## src/rtl/memory_port_arbiter.sv

```systemverilog
// memory_port_arbiter
//   Shares one pipelined memory port between the instruction fetch requester and the
//   load/store requester. Every accepted read pushes its owner into a tag FIFO. In-order
//   read responses are steered to the owner at the FIFO head.
// Ports
//   clock, reset                       system clock, synchronous active-high reset
//   inst_*                             fetch request (read only) and its response
//   data_*                             load/store request and load response
//   mem_*                              the single external memory port (wait_req/valid handshake)
//   proto_error                        sticky flag: a response arrived with no read outstanding
module memory_port_arbiter #(
    parameter int unsigned MAX_OUTSTANDING = 4,
    parameter int unsigned STARVE_LIMIT    = 3
) (
    input  logic        clock,
    input  logic        reset,
    input  logic [31:0] inst_address,
    input  logic        inst_read_enable,
    output logic        inst_wait_req,
    output logic        inst_valid,
    output logic [31:0] inst_data,
    input  logic [31:0] data_address,
    input  logic        data_read_enable,
    input  logic        data_write_enable,
    input  logic [31:0] data_write_data,
    input  logic [3:0]  data_byte_enable,
    output logic        data_wait_req,
    output logic        data_valid,
    output logic [31:0] data_read_data,
    output logic [31:0] mem_address,
    output logic        mem_read_enable,
    output logic        mem_write_enable,
    output logic [31:0] mem_write_data,
    output logic [3:0]  mem_byte_enable,
    input  logic        mem_wait_req,
    input  logic        mem_valid,
    input  logic [31:0] mem_read_data,
    output logic        proto_error
);

    localparam int unsigned PTR_W = $clog2(MAX_OUTSTANDING);
    localparam int unsigned CNT_W = PTR_W + 1;
    localparam int unsigned STV_W = $clog2(STARVE_LIMIT + 1);

    typedef enum logic [1:0] {
        LOCK_NONE = 2'd0,
        LOCK_INST = 2'd1,
        LOCK_DATA = 2'd2
    } lock_state_t;

    lock_state_t                lock_q, lock_d;
    logic [MAX_OUTSTANDING-1:0] tag_q;
    logic [PTR_W-1:0]           wr_ptr_q, rd_ptr_q;
    logic [CNT_W-1:0]           count_q;
    logic [STV_W-1:0]           starve_q;

    logic grant_inst, grant_data;
    logic inst_ok, data_ok;
    logic fifo_full, fifo_empty, starve_hit;
    logic read_push, resp_pop, inst_accept;

    assign fifo_full  = (count_q == CNT_W'(MAX_OUTSTANDING));
    assign fifo_empty = (count_q == '0);
    assign starve_hit = (starve_q == STV_W'(STARVE_LIMIT));

    // Lock state register
    always_ff @(posedge clock) begin
        if (reset) lock_q <= LOCK_NONE;
        else       lock_q <= lock_d;
    end

    // Grant selection, lock next-state and memory port steering
    always_comb begin
        grant_inst       = 1'b0;
        grant_data       = 1'b0;
        lock_d           = LOCK_NONE;
        inst_ok          = inst_read_enable && !fifo_full;
        data_ok          = data_write_enable || (data_read_enable && !fifo_full);
        mem_address      = inst_address;
        mem_read_enable  = 1'b0;
        mem_write_enable = 1'b0;
        mem_write_data   = data_write_data;
        mem_byte_enable  = 4'b1111;
        inst_wait_req    = 1'b1;
        data_wait_req    = 1'b1;

        unique case (lock_q)
            LOCK_INST: grant_inst = inst_ok;
            LOCK_DATA: grant_data = data_ok;
            default: begin
                // Data has priority unless fetch has been starved long enough to win once
                if (data_ok && !(starve_hit && inst_ok)) grant_data = 1'b1;
                else if (inst_ok)                        grant_inst = 1'b1;
            end
        endcase

        if (reset) begin
            grant_inst = 1'b0;
            grant_data = 1'b0;
        end

        // A stalled grant keeps the port until the memory takes it
        if (grant_data && mem_wait_req)      lock_d = LOCK_DATA;
        else if (grant_inst && mem_wait_req) lock_d = LOCK_INST;

        if (grant_data) begin
            mem_address      = data_address;
            mem_read_enable  = data_read_enable;
            mem_write_enable = data_write_enable;
            mem_byte_enable  = data_write_enable ? data_byte_enable : 4'b1111;
            data_wait_req    = mem_wait_req;
        end else if (grant_inst) begin
            mem_read_enable  = 1'b1;
            inst_wait_req    = mem_wait_req;
        end
    end

    assign inst_accept = grant_inst && !mem_wait_req;
    assign read_push   = mem_read_enable && !mem_wait_req;
    assign resp_pop    = mem_valid && !fifo_empty;

    // Response steering by the owner at the FIFO head
    always_comb begin
        inst_valid     = 1'b0;
        data_valid     = 1'b0;
        inst_data      = mem_read_data;
        data_read_data = mem_read_data;
        if (resp_pop && !reset) begin
            inst_valid = !tag_q[rd_ptr_q];
            data_valid =  tag_q[rd_ptr_q];
        end
    end

    // Tag FIFO, starvation counter and protocol error flag
    always_ff @(posedge clock) begin
        if (reset) begin
            tag_q       <= '0;
            wr_ptr_q    <= '0;
            rd_ptr_q    <= '0;
            count_q     <= '0;
            starve_q    <= '0;
            proto_error <= 1'b0;
        end else begin
            if (read_push) begin
                tag_q[wr_ptr_q] <= grant_data;
                wr_ptr_q        <= wr_ptr_q + PTR_W'(1);
            end
            if (resp_pop) rd_ptr_q <= rd_ptr_q + PTR_W'(1);

            if (read_push && !resp_pop)      count_q <= count_q + CNT_W'(1);
            else if (!read_push && resp_pop) count_q <= count_q - CNT_W'(1);

            if (inst_accept)                         starve_q <= '0;
            else if (inst_read_enable && !starve_hit) starve_q <= starve_q + STV_W'(1);

            if (mem_valid && fifo_empty) proto_error <= 1'b1;
        end
    end

endmodule
```

## config.mk

```make
export PLATFORM = ihp-sg13g2
export DESIGN_NAME = memory_port_arbiter
export DESIGN_NICKNAME = d
export VERILOG_FILES = /design/src/rtl/memory_port_arbiter.sv
export SDC_FILE = /design/constraint.sdc
export NUM_CORES = 1
export LEC_CHECK = 0
export BUFFER_PORTS_ARGS = -buffer_cell sg13g2_buf_2
export CAP_MARGIN = 10
export CORE_ASPECT_RATIO = 1.75
export CORE_MARGIN = 20
export CORE_UTILIZATION = 34
export DETAILED_ROUTE_END_ITERATION = 8
export PLACE_DENSITY_LB_ADDON = 0.05
export SKIP_LAST_GASP = 1
export SYNTH_ARGS = -nofsm -noshare
export SYNTH_HDL_FRONTEND = slang
export SYNTH_SLANG_ARGS = --single-unit
```

## constraint.sdc

```tcl
create_clock -name clock -period 1.5 [get_ports clock]
set_input_delay 0.3 -clock clock [delete_from_list [all_inputs] [get_ports clock]]
set_output_delay 0.3 -clock clock [all_outputs]
set_load 0.05 [all_outputs]
```

**Word-level counts from Yosys, hierarchy flattened**

Index checks and enable logic that the tools add are counted.

- Multiplexer cells: 27
- Reductions and logical operators: 29
- Add/sub/neg operators: 5
- Equal/unequal tests: 4
- Magnitude comparators: 3

Operator list:

| kind | count |
|---|---|
| $mux 32 | 1 |
| $mux 1 | 16 |
| $logic_and 1x1->1 | 15 |
| $logic_not 1->1 | 9 |
| $mux 4 | 2 |
| $add 2x1->2 const B | 3 |
| $lt 2x3->1 const B | 2 |
| $mux 3 | 2 |
| $bwmux 4 | 1 |
| $eq 2x2->1 const B | 2 |
| $pmux 1 s2 | 2 |
| $reduce_or 2->1 | 2 |
| $add 3x1->3 const B | 1 |
| $eq 3x3->1 const B | 1 |
| $logic_not 3->1 | 1 |
| $sub 3x1->3 const B | 1 |
| $bmux 1 s2 | 1 |
| $demux 1 s2 | 1 |
| $eq 2x1->1 const B | 1 |
| $ge 2x1->1 const B | 1 |
| $mux 2 | 1 |
| $reduce_bool 2->1 | 1 |
| $logic_or 1x1->1 | 1 |

- Logic and storage cells: 76
- Flip-flop bits (word level): 16
- Input bits: 139
- Output and inout bits: 139

**Depth between registers and ports, before layout**

Gate-level depths: netlist of the first run.

- Depth after elaboration: 16
- Mapped depth: 9
- Depth with buffers taken out: 7

**Worst setup path after synthesis of the first run**

OpenSTA, ideal clock, no wires.

- Kind: input port to output port
- Start: input data_write_enable
- End: output mem_address[0]
- Buffers on the path: 2
- Path slack: -0.032 ns
- Stages on the path: 7
- Arrival: 1.232 ns
- Required time: 1.200 ns
- Cells stage by stage: nand2b_1 > o21ai_1 > or3_2 > nor2_2 > buf_4 > buf_4 > mux2_1

- Cells in the longest elaborated chain, start to end: 6

Ends and longest elaborated chain:

| element | line | RTL |
|---|---|---|
| start: declaration | 24 | `input logic data_write_enable,` |
| $logic_or 1x1->1 (*) | 78 | `data_ok = data_write_enable \|\| (data_read_enable && !fifo_full);` |
| $logic_and 1x1->1 | 92 | `if (data_ok && !(starve_hit && inst_ok)) grant_data = 1'b1;` |
| $mux 1 | 92 |  |
| $pmux 1 s2 (*) | 87 | `unique case (lock_q)` |
| $mux 1 (*) | 97 | `if (reset) begin` |
| $mux 32 (*) | 106 | `if (grant_data) begin` |
| end: declaration | 30 | `output logic [31:0] mem_address,` |

Mark *: on every way between the ends. The rest lies on a longest branch, timed or not.

**Worst setup path in the final report of the first run**

- Start: register count_q[0]
- End: output mem_address[21]

- Cells in the longest elaborated chain, start to end: 10
- Elaborated cells between the ends (all ways): 12
- Classes of those cells: eq/ne: 1; mux: 4; reduce/logical: 7

Ends and longest elaborated chain:

| element | line | RTL |
|---|---|---|
| start: declaration | 54 | `logic [CNT_W-1:0] count_q;` |
| start signal: assignment | 150 | `if (read_push && !resp_pop) count_q <= count_q + CNT_W'(1);` |
| start signal: assignment | 151 | `else if (!read_push && resp_pop) count_q <= count_q - CNT_W'(1);` |
| $eq 3x3->1 (*) | 62 | `assign fifo_full = (count_q == CNT_W'(MAX_OUTSTANDING));` |
| $logic_not 1->1 (*) | 77, 78 |  |
| $logic_and 1x1->1 | 77 | `inst_ok = inst_read_enable && !fifo_full;` |
| $logic_and 1x1->1 | 92 |  |
| $logic_not 1->1 | 92 |  |
| $logic_and 1x1->1 | 92 |  |
| $mux 1 | 92 |  |
| $pmux 1 s2 (*) | 87 |  |
| $mux 1 (*) | 97 |  |
| $mux 32 (*) | 106 |  |

Marked as above.

==> metrics.csv, run 1 <==
metric,value,unit
status,finished with violations,
violations in the final reports,negative setup slack,
PD cells,312.7,nW/um2
Top Usage Layer GRT,Metal2,
Well Taps,0,
antenna violations before repair,0,
Root Driver,buf_4,
Metal3 Track Usage GR,0.08290,
# DRC,0,
CTS sink cnt,16,
Die X-Extent,112.4,um
main area contributors after synthesis,"dfrbpq_1 (25%), buf_1 (23%), mux2_1 (21%)",
fill cell count,536,
GRT Util Overall,0.06446,
TritonCTS clock tree,built,
final instance area,4376,um2
IO buf count,117,
Reg2Reg Depth,11,
GR Util Metal2,0.1844,
Max-slew headroom,0.8960,
Final Skew,4.419,ps
placed cell count,304,
vias,1613,
startpoint types,flip-flop,
"slowest stage delay, CP",200,ps
Multi-input gate area,1513,um2
Worst Tran Pin Value,260.9,ps
"delay-heaviest family, CP",simple AND/OR/NAND/NOR gates,
Final nets,457,
RSZ-0062 raised after global routing,true,
critical path required time,1200,ps
Yosys cell types,32,
Buf/Inv on CP,3,
Area growth syn-to-layout,40.23,%
most common cell in the netlist,buf_1,
Synth warnings,1,
CP max FO,8,
Slew Limit Fails,0,
critical path type,flip-flop to primary output,
clock buffer depth,2,
Die ar.,18740,um2
Vias/cell,5.104,
Fin. Hold Viols,0,
clock share of power,0.164,
sw frac,0.2757,
core footprint,8709,um2
final cell count without fillers,316,
average size of a mapped cell,12.63,um2
largest area contributor in the netlist,dfrbpq_1,
die height,166.7,um
setup TNS,-4069,ps
Pint,0.9908,mW
Finish-stage setup viols,38,
Row Count,32,
TritonCTS Buffers,5,
CTS H-Tree Depth,2,
final worst path period need,1637,ps
share of cells above drive strength 1,0.4968,
Gate Count Post-Synth,247,
Total Wirelength,8.763,mm
drt pass-1 iters,6,
synthesized flop and latch total,16,
Stages on worst setup path,8,
worst path cell trace,nor2_2 -> a221oi_1 -> or3_2 -> nor2_2 -> buf_8 -> buf_8 -> mux2_1 -> buf_4,
setup slack after layout,-137.5,ps
top cell type's share of synthesized area,0.2512,
GPL Wtd Cong,0.5984,
Setup crit end kind,primary output,
Critical Path AT,1340,ps
sequential fraction of the synthesis area,0.2512,
Gate power share,0.394,
Max Clk Rate,610.7,MHz
vias in the first global route,1689,
hold buffers post-CTS,0,
Top Ports,278,
antenna diode count,0,
"Clk Latency, worst-skew pair",180,ps
register area,789.3,um2
"Clk pin slew, worst setup/hold paths",40,ps
Crit-path slowest cell,dfrbpq_2,
Flop pwr share,0.441,
period utilisation layout,1.092,
Leakage Power,303.9,nW
hold path depth,2,
total gr overflow,0,
mean routed wirelength per cell,27.73,um
Metal4 GRT Util,0.002509,
Hold/Removal Path Class,flip-flop to flip-flop,
placed cell area,3821,um2
pin count of the biggest net entering global routing,9,
pre-CTS setup slack,-127.1,ps
1st-iter DRT viols,63,
antenna-violating nets left,0,
dominant synthesized flop cell,dfrbpq_1,
Power Total,1.368,mW
maximum vdd drop,0.002148,V
first-pass GRT wire length,12.43,mm
hpwl dp,7.470,mm
pins over their fanout limit,0,
mapped cell area,3121,um2
Min Hold Slack,285.0,ps
most frequent cells after synthesis,"buf_1 (97), mux2_1 (36), dfrbpq_1 (16), nor2_1 (11)",
P_sw,0.3773,mW
Initial Utilization,0.3583,
Max-cap violations,0,
final core occ,0.5025,
-- logic make-up after synthesis --
kind of cell / count (synthesis) / synth area share
xor+xnor: 4 / 0.01860
simple gates: 59 / 0.1721
mux: 39 / 0.2343
flops: 16 / 0.2512
other cells: 1 / 0.002326
compound gates: 15 / 0.05058
buf+inv: 113 / 0.2709
-- worst min-delay path: cells and delay by family (launching register included) --
kind | cells | cell delay (ps)
AOI/OAI and AO/OA | 1 | 40
DFF | 1 | 180
and+or+nand+nor | 1 | 30
-- power groups by stage --
stage	logic, mW	registers (mW)	clock network, mW
2_1_floorplan	0.546	0.612	0
4_1_cts	0.537	0.604	0.233
3_3_place_gp	0.457	0.609	0
6_report	0.540	0.604	0.225
3_5_place_dp	0.457	0.609	0
5_1_grt	0.566	0.605	0.250
-- state kept, by name (all words and copies together), names as in the netlist --
name         flops
tag_q            4
count_q          3
lock_q           2
rd_ptr_q         2
starve_q         2
wr_ptr_q         2
proto_error      1
-- cell usage in the layout (no fill, tap or decap), types with 4 or more instances in the layout --
master    count
buf_8        16
nor2b_1       5
inv_2         4
nand2b_1      6
mux2_2        6
and2_1        4
or2_1         6
dfrbpq_1     13
xnor2_1       4
nor2_1       10
buf_1        24
a21oi_1       4
buf_2        82
o21ai_1       7
nand2_1       8
buf_4        32
tiehi        16
inv_1         6
mux2_1       32
-- path summary, 6_finish.rpt --
kind,from,end,slack [ps]
min reg2reg,proto_error$_SDFFE_PP0P_,proto_error$_SDFFE_PP0P_,280
max,count_q[0]$_SDFFE_PP0P_,mem_address[21],-140
min,proto_error$_SDFFE_PP0P_,proto_error$_SDFFE_PP0P_,280
max reg2reg,count_q[0]$_SDFFE_PP0P_,tag_q[1]$_SDFFE_PP0P_,50
-- layer usage --
metal   routed length [um]  vias to the layer above
Metal4                 160                        0
Metal5                   0                        -
Metal2                5454                      728
Metal1                   -                      847
Metal3                3147                       38
-- repair_timing --
| item | in CTS | in global routing |
|---|---|---|
| gates cloned | 0 | 0 |
| setup buffers | 5 | 6 |
| pin swaps | 8 | 5 |
| endpoints found under the hold margin | 0 | 0 |
| resized for setup | 61 | 9 |
| setup endpoints to repair | 40 | 41 |
-- final cells by class --
class	instances	share of cell area
clock buffer	5	0.01658
multi-input combinational	117	0.3458
tie	16	0.02653
sequential	16	0.1803
inverter	10	0.01410
timing repair buffer	152	0.4167
No activity file was read; power rests on OpenSTA's default activity.
==> run 2, diff against run 1 <==
--- a/config.mk
+++ b/config.mk
@@ -12,6 +12,7 @@
 export CORE_UTILIZATION = 34
 export DETAILED_ROUTE_END_ITERATION = 8
 export PLACE_DENSITY_LB_ADDON = 0.05
+export SETUP_SLACK_MARGIN = 0.4
 export SKIP_LAST_GASP = 1
 export SYNTH_ARGS = -nofsm -noshare
 export SYNTH_HDL_FRONTEND = slang
==> constraint.sdc (replaced) <==
create_clock -name clock -period 1.8 [get_ports clock]
set_input_delay 0.36 -clock clock [delete_from_list [all_inputs] [get_ports clock]]
set_output_delay 0.36 -clock clock [all_outputs]
set_load 0.05 [all_outputs]
==> metrics.csv, run 2 (synthesized netlist as in run 1, its figures left out) <==
metric,value,unit,change
post-route Metal2 wirelength,4.986,mm,was 5.454 mm
Max-cap violations,0,,unchanged
"Clk pin slew, worst setup/hold paths",40,ps,about the same
Min Hold Slack,282.8,ps,was 285.0 ps
Total Wirelength,8.870,mm,was 8.763 mm
Crit-path slowest cell,dfrbpq_2,,unchanged
first-pass GRT wire length,12.88,mm,was 12.43 mm
Leakage Power,297.3,nW,was 303.9 nW
"most common cell after layout, fill and taps aside",buf_2,,unchanged
RSZ-0062 raised after global routing,true,,unchanged
critical path type,flip-flop to primary output,,unchanged
Root Driver,buf_4,,unchanged
mean routed wirelength per cell,27.98,um,was 27.73 um
die height,166.7,um,unchanged
Buf/Inv on CP,4,,was 3
total gr overflow,0,,unchanged
antenna-violating nets left,0,,unchanged
Slew Limit Fails,0,,unchanged
wire length on Metal3,3.711,mm,was 3.147 mm
core footprint,8709,um2,unchanged
Row Count,32,,unchanged
1st-iter DRT viols,86,,was 63
"commonest non-fill, non-tap cells in the layout","buf_2 (78), buf_8 (49), mux2_2 (34)",,"was buf_2 (82), mux2_1 (32), buf_4 (32)"
crit-path most repeated cell,buf_8,,
maximum vdd drop,0.003590,V,was 0.002148 V
startpoint types,flip-flop,,unchanged
Max Clk Rate,568.2,MHz,
min-delay src,proto_error$_SDFFE_PP0P_,,unchanged
pin count of the biggest net entering global routing,9,,unchanged
Reg2Reg Depth,11,,unchanged
antenna diode count,0,,unchanged
Final nets,458,,was 457
drt pass-1 iters,4,,was 6
final worst path period need,1760,ps,
WL Metal4,172,um,was 160 um
# DRC,0,,unchanged
status,finished clean,,was finished with violations
GRT Util Overall,0.06419,,was 0.06446
Area growth syn-to-layout,50.99,%,was 40.23%
Worst Setup SP,count_q[0]$_SDFFE_PP0P_,,unchanged
hpwl dp,7.290,mm,was 7.470 mm
vias in the first global route,1747,,was 1689
Critical Path AT,1400,ps,was 1340 ps
Biggest register,tag_q,,unchanged
Finish-stage setup viols,0,,was 38
IO buf count,117,,unchanged
Top Ports,278,,unchanged
register area,787.5,um2,was 789.3 um2
Final Skew,1.973,ps,was 4.419 ps
worst path cell trace,buf_8 -> or2_2 -> o21ai_1 -> or3_2 -> nor2_2 -> buf_8 -> buf_8 -> mux2_2 -> buf_8,,was nor2_2 -> a221oi_1 -> or3_2 -> nor2_2 -> buf_8 -> buf_8 -> mux2_1 -> buf_4
fill cell count,497,,was 536
clock buffer depth,2,,unchanged
Max-slew headroom,0.9230,,was 0.8960
Initial Utilization,0.3583,,unchanged
Largest register FFs,4,,unchanged
Worst Tran Pin Value,193.2,ps,was 260.9 ps
TritonCTS Buffers,5,,unchanged
CP max FO,8,,unchanged
Hold/Removal Path Class,flip-flop to flip-flop,,unchanged
TritonCTS clock tree,built,,unchanged
pins over their fanout limit,0,,unchanged
CTS H-Tree Depth,2,,unchanged
setup TNS,0,ps,was -4069 ps
Largest regs,"tag_q: 4 flops, count_q: 3 flops",,unchanged
final core occ,0.5410,,was 0.5025
Vias/cell,5.186,,was 5.104
Die X-Extent,112.4,um,unchanged
period utilisation layout,0.9777,,
hold buffers post-CTS,0,,unchanged
critical path required time,1440,ps,was 1200 ps
Fin. Hold Viols,0,,unchanged
Die ar.,18740,um2,unchanged
Stages on worst setup path,9,,was 8
share of cells above drive strength 1,0.5994,,was 0.4968
Multi-input gate area,1579,um2,was 1513 um2
antenna violations before repair,0,,unchanged
Setup crit end kind,primary output,,unchanged
hold path depth,2,,unchanged
"slowest stage delay, CP",200,ps,about the same
Well Taps,0,,unchanged
"delay-heaviest family, CP",buffers and inverters,,was simple AND/OR/NAND/NOR gates
GPL Wtd Cong,0.5712,,was 0.5984
CTS sink cnt,16,,unchanged
"Clk Latency, worst-skew pair",180,ps,about the same
RR Startpoint,count_q[0]$_SDFFE_PP0P_,,unchanged
vias,1644,,was 1613
PD cells,255.6,nW/um2,was 312.7 nW/um2
==> run 2: cell types whose count changed in the layout (fill, tap and decap cells not counted), sizes merged <==
cell,change
buf,+1
==> run 2: final timing paths <==
path	to	slack, ps
max	mem_address[27]	40
min	proto_error$_SDFFE_PP0P_	280
max reg2reg	tag_q[2]$_SDFFE_PP0P_	330
min reg2reg	proto_error$_SDFFE_PP0P_	280
==> run 2: per-layer routing <==
metal,GRT usage,part of all wire,vias to the layer above
Metal5,0,0,-
Metal4,0.005519,0.019,0
Metal3,0.08912,0.42,41
Metal2,0.1721,0.56,752
Metal1,-,-,851
==> run 2: stage by stage <==
stage	cell area (um2)	cells	total power, mW	setup slack, ps
after floorplan	3369	262	0.9835	232.9
after global placement	3781	293	0.8879	34.20
after detailed placement	3781	293	0.8884	15.32
after CTS	4661	313	1.205	20.94
after global routing	4712	317	1.251	-57.79
final	4712	317	1.205	40.14
==> run 2: where the power goes <==
group          switching, mW  internal (mW)
registers            0.00706          0.497
logic                  0.231          0.282
clock network         0.0846          0.102
total                  0.323          0.881
==> run 2: timing repair <==
item / in CTS / in global routing
setup endpoints to repair: 49 / 51
endpoints found under the hold margin: 0 / 0
gates resized for setup: 94 / 4
setup buffers: 15 / 4
cloned: 0 / 0
pin swaps: 6 / 6
==> run 2: layout make-up <==
class / instances / share of cell area
repair buffers: 153 / 0.4451
flip-flops and latches: 16 / 0.1671
tie cells: 16 / 0.02464
multi-input cells: 117 / 0.3350
inverters: 10 / 0.01271
clock buffers: 5 / 0.01540
==> run 2: worst min-delay path: stages, from the launching register on <==
cell and delay [ps]:
dfrbpq_1 180, a21oi_1 40, nor2_1 30
==> run 3, diff against run 2 <==
--- a/config.mk
+++ b/config.mk
@@ -5,11 +5,11 @@
 export SDC_FILE = /design/constraint.sdc
 export NUM_CORES = 1
 export LEC_CHECK = 0
+export ABC_AREA = 1
 export BUFFER_PORTS_ARGS = -buffer_cell sg13g2_buf_2
 export CAP_MARGIN = 10
 export CORE_ASPECT_RATIO = 1.75
-export CORE_MARGIN = 20
-export CORE_UTILIZATION = 34
+export CORE_UTILIZATION = 33
 export DETAILED_ROUTE_END_ITERATION = 8
 export PLACE_DENSITY_LB_ADDON = 0.05
 export SETUP_SLACK_MARGIN = 0.4
==> metrics.csv, run 3 <==
metric,value,unit,change
# DRC,0,,unchanged
total gr overflow,0,,unchanged
TritonCTS Buffers,5,,unchanged
antenna violations before repair,0,,unchanged
CTS H-Tree Depth,2,,unchanged
most frequent cells after synthesis,"buf_1 (96), mux2_1 (32), nand2_1 (21), dfrbpq_1 (16), inv_1 (14)",,"was buf_1 (97), mux2_1 (36), dfrbpq_1 (16), nor2_1 (11)"
"commonest non-fill, non-tap cells in the layout","buf_2 (80), buf_8 (41), mux2_2 (32)",,"was buf_2 (78), buf_8 (49), mux2_2 (34)"
Synth warnings,1,,unchanged
Final Skew,2.292,ps,was 1.973 ps
"Clk Latency, worst-skew pair",180,ps,about the same
Slew Limit Fails,0,,unchanged
pre-CTS setup slack,-110.6,ps,was 15.32 ps
main area contributors after synthesis,"dfrbpq_1 (26%), buf_1 (23%), mux2_1 (20%)",,"was dfrbpq_1 (25%), buf_1 (23%), mux2_1 (21%)"
GRT Util Overall,0.06796,,was 0.06419
final core occ,0.5458,,was 0.5410
Well Taps,0,,unchanged
vias,1727,,was 1644
Die ar.,17140,um2,was 18740 um2
placed cell area,3558,um2,was 3781 um2
most common cell in the netlist,buf_1,,unchanged
sw frac,0.3245,,was 0.2682
dominant synthesized flop cell,dfrbpq_1,,unchanged
setup slack after layout,172.9,ps,was 40.14 ps
P_sw,0.5495,mW,was 0.3231 mW
pin count of the biggest net entering global routing,9,,unchanged
Min Hold Slack,298.0,ps,was 282.8 ps
status,finished clean,,unchanged
"slowest stage delay, CP",190,ps,was 200 ps
core footprint,8593,um2,was 8709 um2
synthesized flop and latch total,16,,unchanged
Largest register FFs,4,,unchanged
Total Wirelength,9.028,mm,was 8.870 mm
Initial Utilization,0.3461,,was 0.3583
Setup crit end kind,primary output,,unchanged
share of cells above drive strength 1,0.5879,,was 0.5994
antenna diode count,0,,unchanged
CP max FO,8,,unchanged
vias in the first global route,1712,,was 1747
fill cell count,479,,was 497
Crit-path slowest cell,dfrbpq_2,,unchanged
Root Driver,buf_4,,unchanged
crit-path most repeated cell,nand2_2,,was buf_8
top cell type's share of synthesized area,0.2636,,was 0.2512
hold buffers post-CTS,0,,unchanged
Final nets,471,,was 458
Yosys cell types,25,,was 32
largest area contributor in the netlist,dfrbpq_1,,unchanged
Max-cap violations,0,,unchanged
Max Clk Rate,614.6,MHz,was 568.2 MHz
RSZ-0062 raised after global routing,true,,unchanged
final worst path period need,1627,ps,was 1760 ps
Biggest register,tag_q,,unchanged
1st-iter DRT viols,81,,was 86
mean routed wirelength per cell,27.36,um,was 27.98 um
final instance area,4690,um2,was 4712 um2
GPL Wtd Cong,0.4755,,was 0.5712
critical path required time,1440,ps,about the same
clock share of power,0.108,,was 0.155
Flop pwr share,0.348,,was 0.419
register area,787.5,um2,unchanged
Gate Count Post-Synth,253,,was 247
Vias/cell,5.233,,was 5.186
TritonCTS clock tree,built,,unchanged
Gate power share,0.544,,was 0.427
hpwl dp,7.217,mm,was 7.290 mm
CTS sink cnt,16,,unchanged
Finish-stage setup viols,0,,unchanged
IO buf count,117,,unchanged
Fin. Hold Viols,0,,unchanged
"most common cell after layout, fill and taps aside",buf_2,,unchanged
Top Ports,278,,unchanged
Hold/Removal Path Class,flip-flop to flip-flop,,unchanged
antenna-violating nets left,0,,unchanged
Die X-Extent,106.8,um,was 112.4 um
die height,160.6,um,was 166.7 um
mapped cell area,2974,um2,was 3121 um2
Worst Tran Pin Value,196.1,ps,was 193.2 ps
sequential fraction of the synthesis area,0.2636,,was 0.2512
Max-slew headroom,0.9218,,was 0.9230
pins over their fanout limit,0,,unchanged
average size of a mapped cell,11.75,um2,was 12.63 um2
period utilisation layout,0.9039,,was 0.9777
setup TNS,0,ps,unchanged
Largest regs,"tag_q: 4 flops, count_q: 3 flops",,unchanged
Row Count,32,,unchanged
critical path type,flip-flop to primary output,,unchanged
Leakage Power,293.3,nW,was 297.3 nW
startpoint types,flip-flop,,unchanged
PD cells,361.1,nW/um2,was 255.6 nW/um2
Multi-input gate area,1468,um2,was 1579 um2
Pint,1.144,mW,was 0.8812 mW
first-pass GRT wire length,12.59,mm,was 12.88 mm
Area growth syn-to-layout,57.72,%,was 50.99%
"Clk pin slew, worst setup/hold paths",40,ps,about the same
drt pass-1 iters,4,,unchanged
clock buffer depth,2,,unchanged
Critical Path AT,1270,ps,was 1400 ps
worst path cell trace,nor2_2 -> nand2_2 -> nand2_2 -> nand2_2 -> a21oi_2 -> nand2_2 -> buf_8 -> buf_16 -> nor2b_2 -> nand2b_1 -> buf_8,,was buf_8 -> or2_2 -> o21ai_1 -> or3_2 -> nor2_2 -> buf_8 -> buf_8 -> mux2_2 -> buf_8
maximum vdd drop,0.006463,V,was 0.003590 V
## run 3: changes by cell type after synthesis, moves of 3 or more
cell,previous run,this run
a21oi_1,4,9
and2_1,4,1
inv_1,9,14
mux2_1,36,32
nand2_1,9,21
nand2_2,0,6
nand3_1,3,9
nand3b_1,3,0
nor3_1,3,8
o21ai_1,7,2
or2_1,6,0
xnor2_1,4,1
## run 3: logic make-up after synthesis
| kind of cell | synth area share |
|---|---|
| muxes | 0.1952 |
| and+or+nand+nor | 0.2062 |
| other | 0.002441 |
| xor gates and xnor gates | 0.004881 |
| DFF | 0.2636 |
| AOI/OAI and AO/OA | 0.04574 |
| buffers and inverters | 0.2819 |
## run 3: stage by stage
stage                     std cells  power [mW]
after CTS                       319       1.665
after floorplan                 268       1.276
after global routing            330       1.775
after global placement          291       1.244
after detailed placement        293       1.244
final                           330       1.693
## run 3: critical path: cells and delay by family (launching register included)
| family | cells | cell delay (ps) |
|---|---|---|
| simple gates | 7 | 520 |
| flops | 1 | 190 |
| compound gates | 1 | 90 |
| buf+inv | 3 | 290 |
## run 3: repair_timing
action,4_1_cts,5_1_grt
resized for setup,104,12
pin swaps,7,10
setup endpoints to repair,50,50
setup buffers,21,11
## run 3: per-layer routing
metal	vias to the layer above	wire, um	track usage	part of all wire
Metal4	0	268	0.004866	0.030
Metal2	805	4494	0.1614	0.50
Metal1	870	-	-	-
Metal3	52	4265	0.1102	0.47
Metal5	-	0	0	0
## run 3: layout make-up
cell class                      count  share of cell area
Timing Repair Buffer              158              0.4584
Tie cell                           16             0.02476
Inverter                           16             0.02050
Clock buffer                        5             0.01547
Sequential cell                    16              0.1679
Multi-Input combinational cell    119              0.3130
## run 3: path summary, 6_finish.rpt
check | endpoint | start | depth (start not counted) | slack, ps
max | mem_byte_enable[0] | count_q[1]$_SDFFE_PP0P_ | 11 | 170
min | proto_error$_SDFFE_PP0P_ | proto_error$_SDFFE_PP0P_ | 2 | 300
max reg2reg | wr_ptr_q[0]$_SDFFE_PP0P_ | count_q[1]$_SDFFE_PP0P_ | 17 | 300
min reg2reg | proto_error$_SDFFE_PP0P_ | proto_error$_SDFFE_PP0P_ | 2 | 300
## run 3: power groups by stage
stage                     Sequential [mW]  Clock [mW]  Combinational [mW]
after detailed placement            0.601           0               0.643
after CTS                           0.594       0.193               0.879
final                               0.590       0.183               0.921
after global routing                0.595       0.204               0.976
after global placement              0.602           0               0.642
after floorplan                     0.603           0               0.673
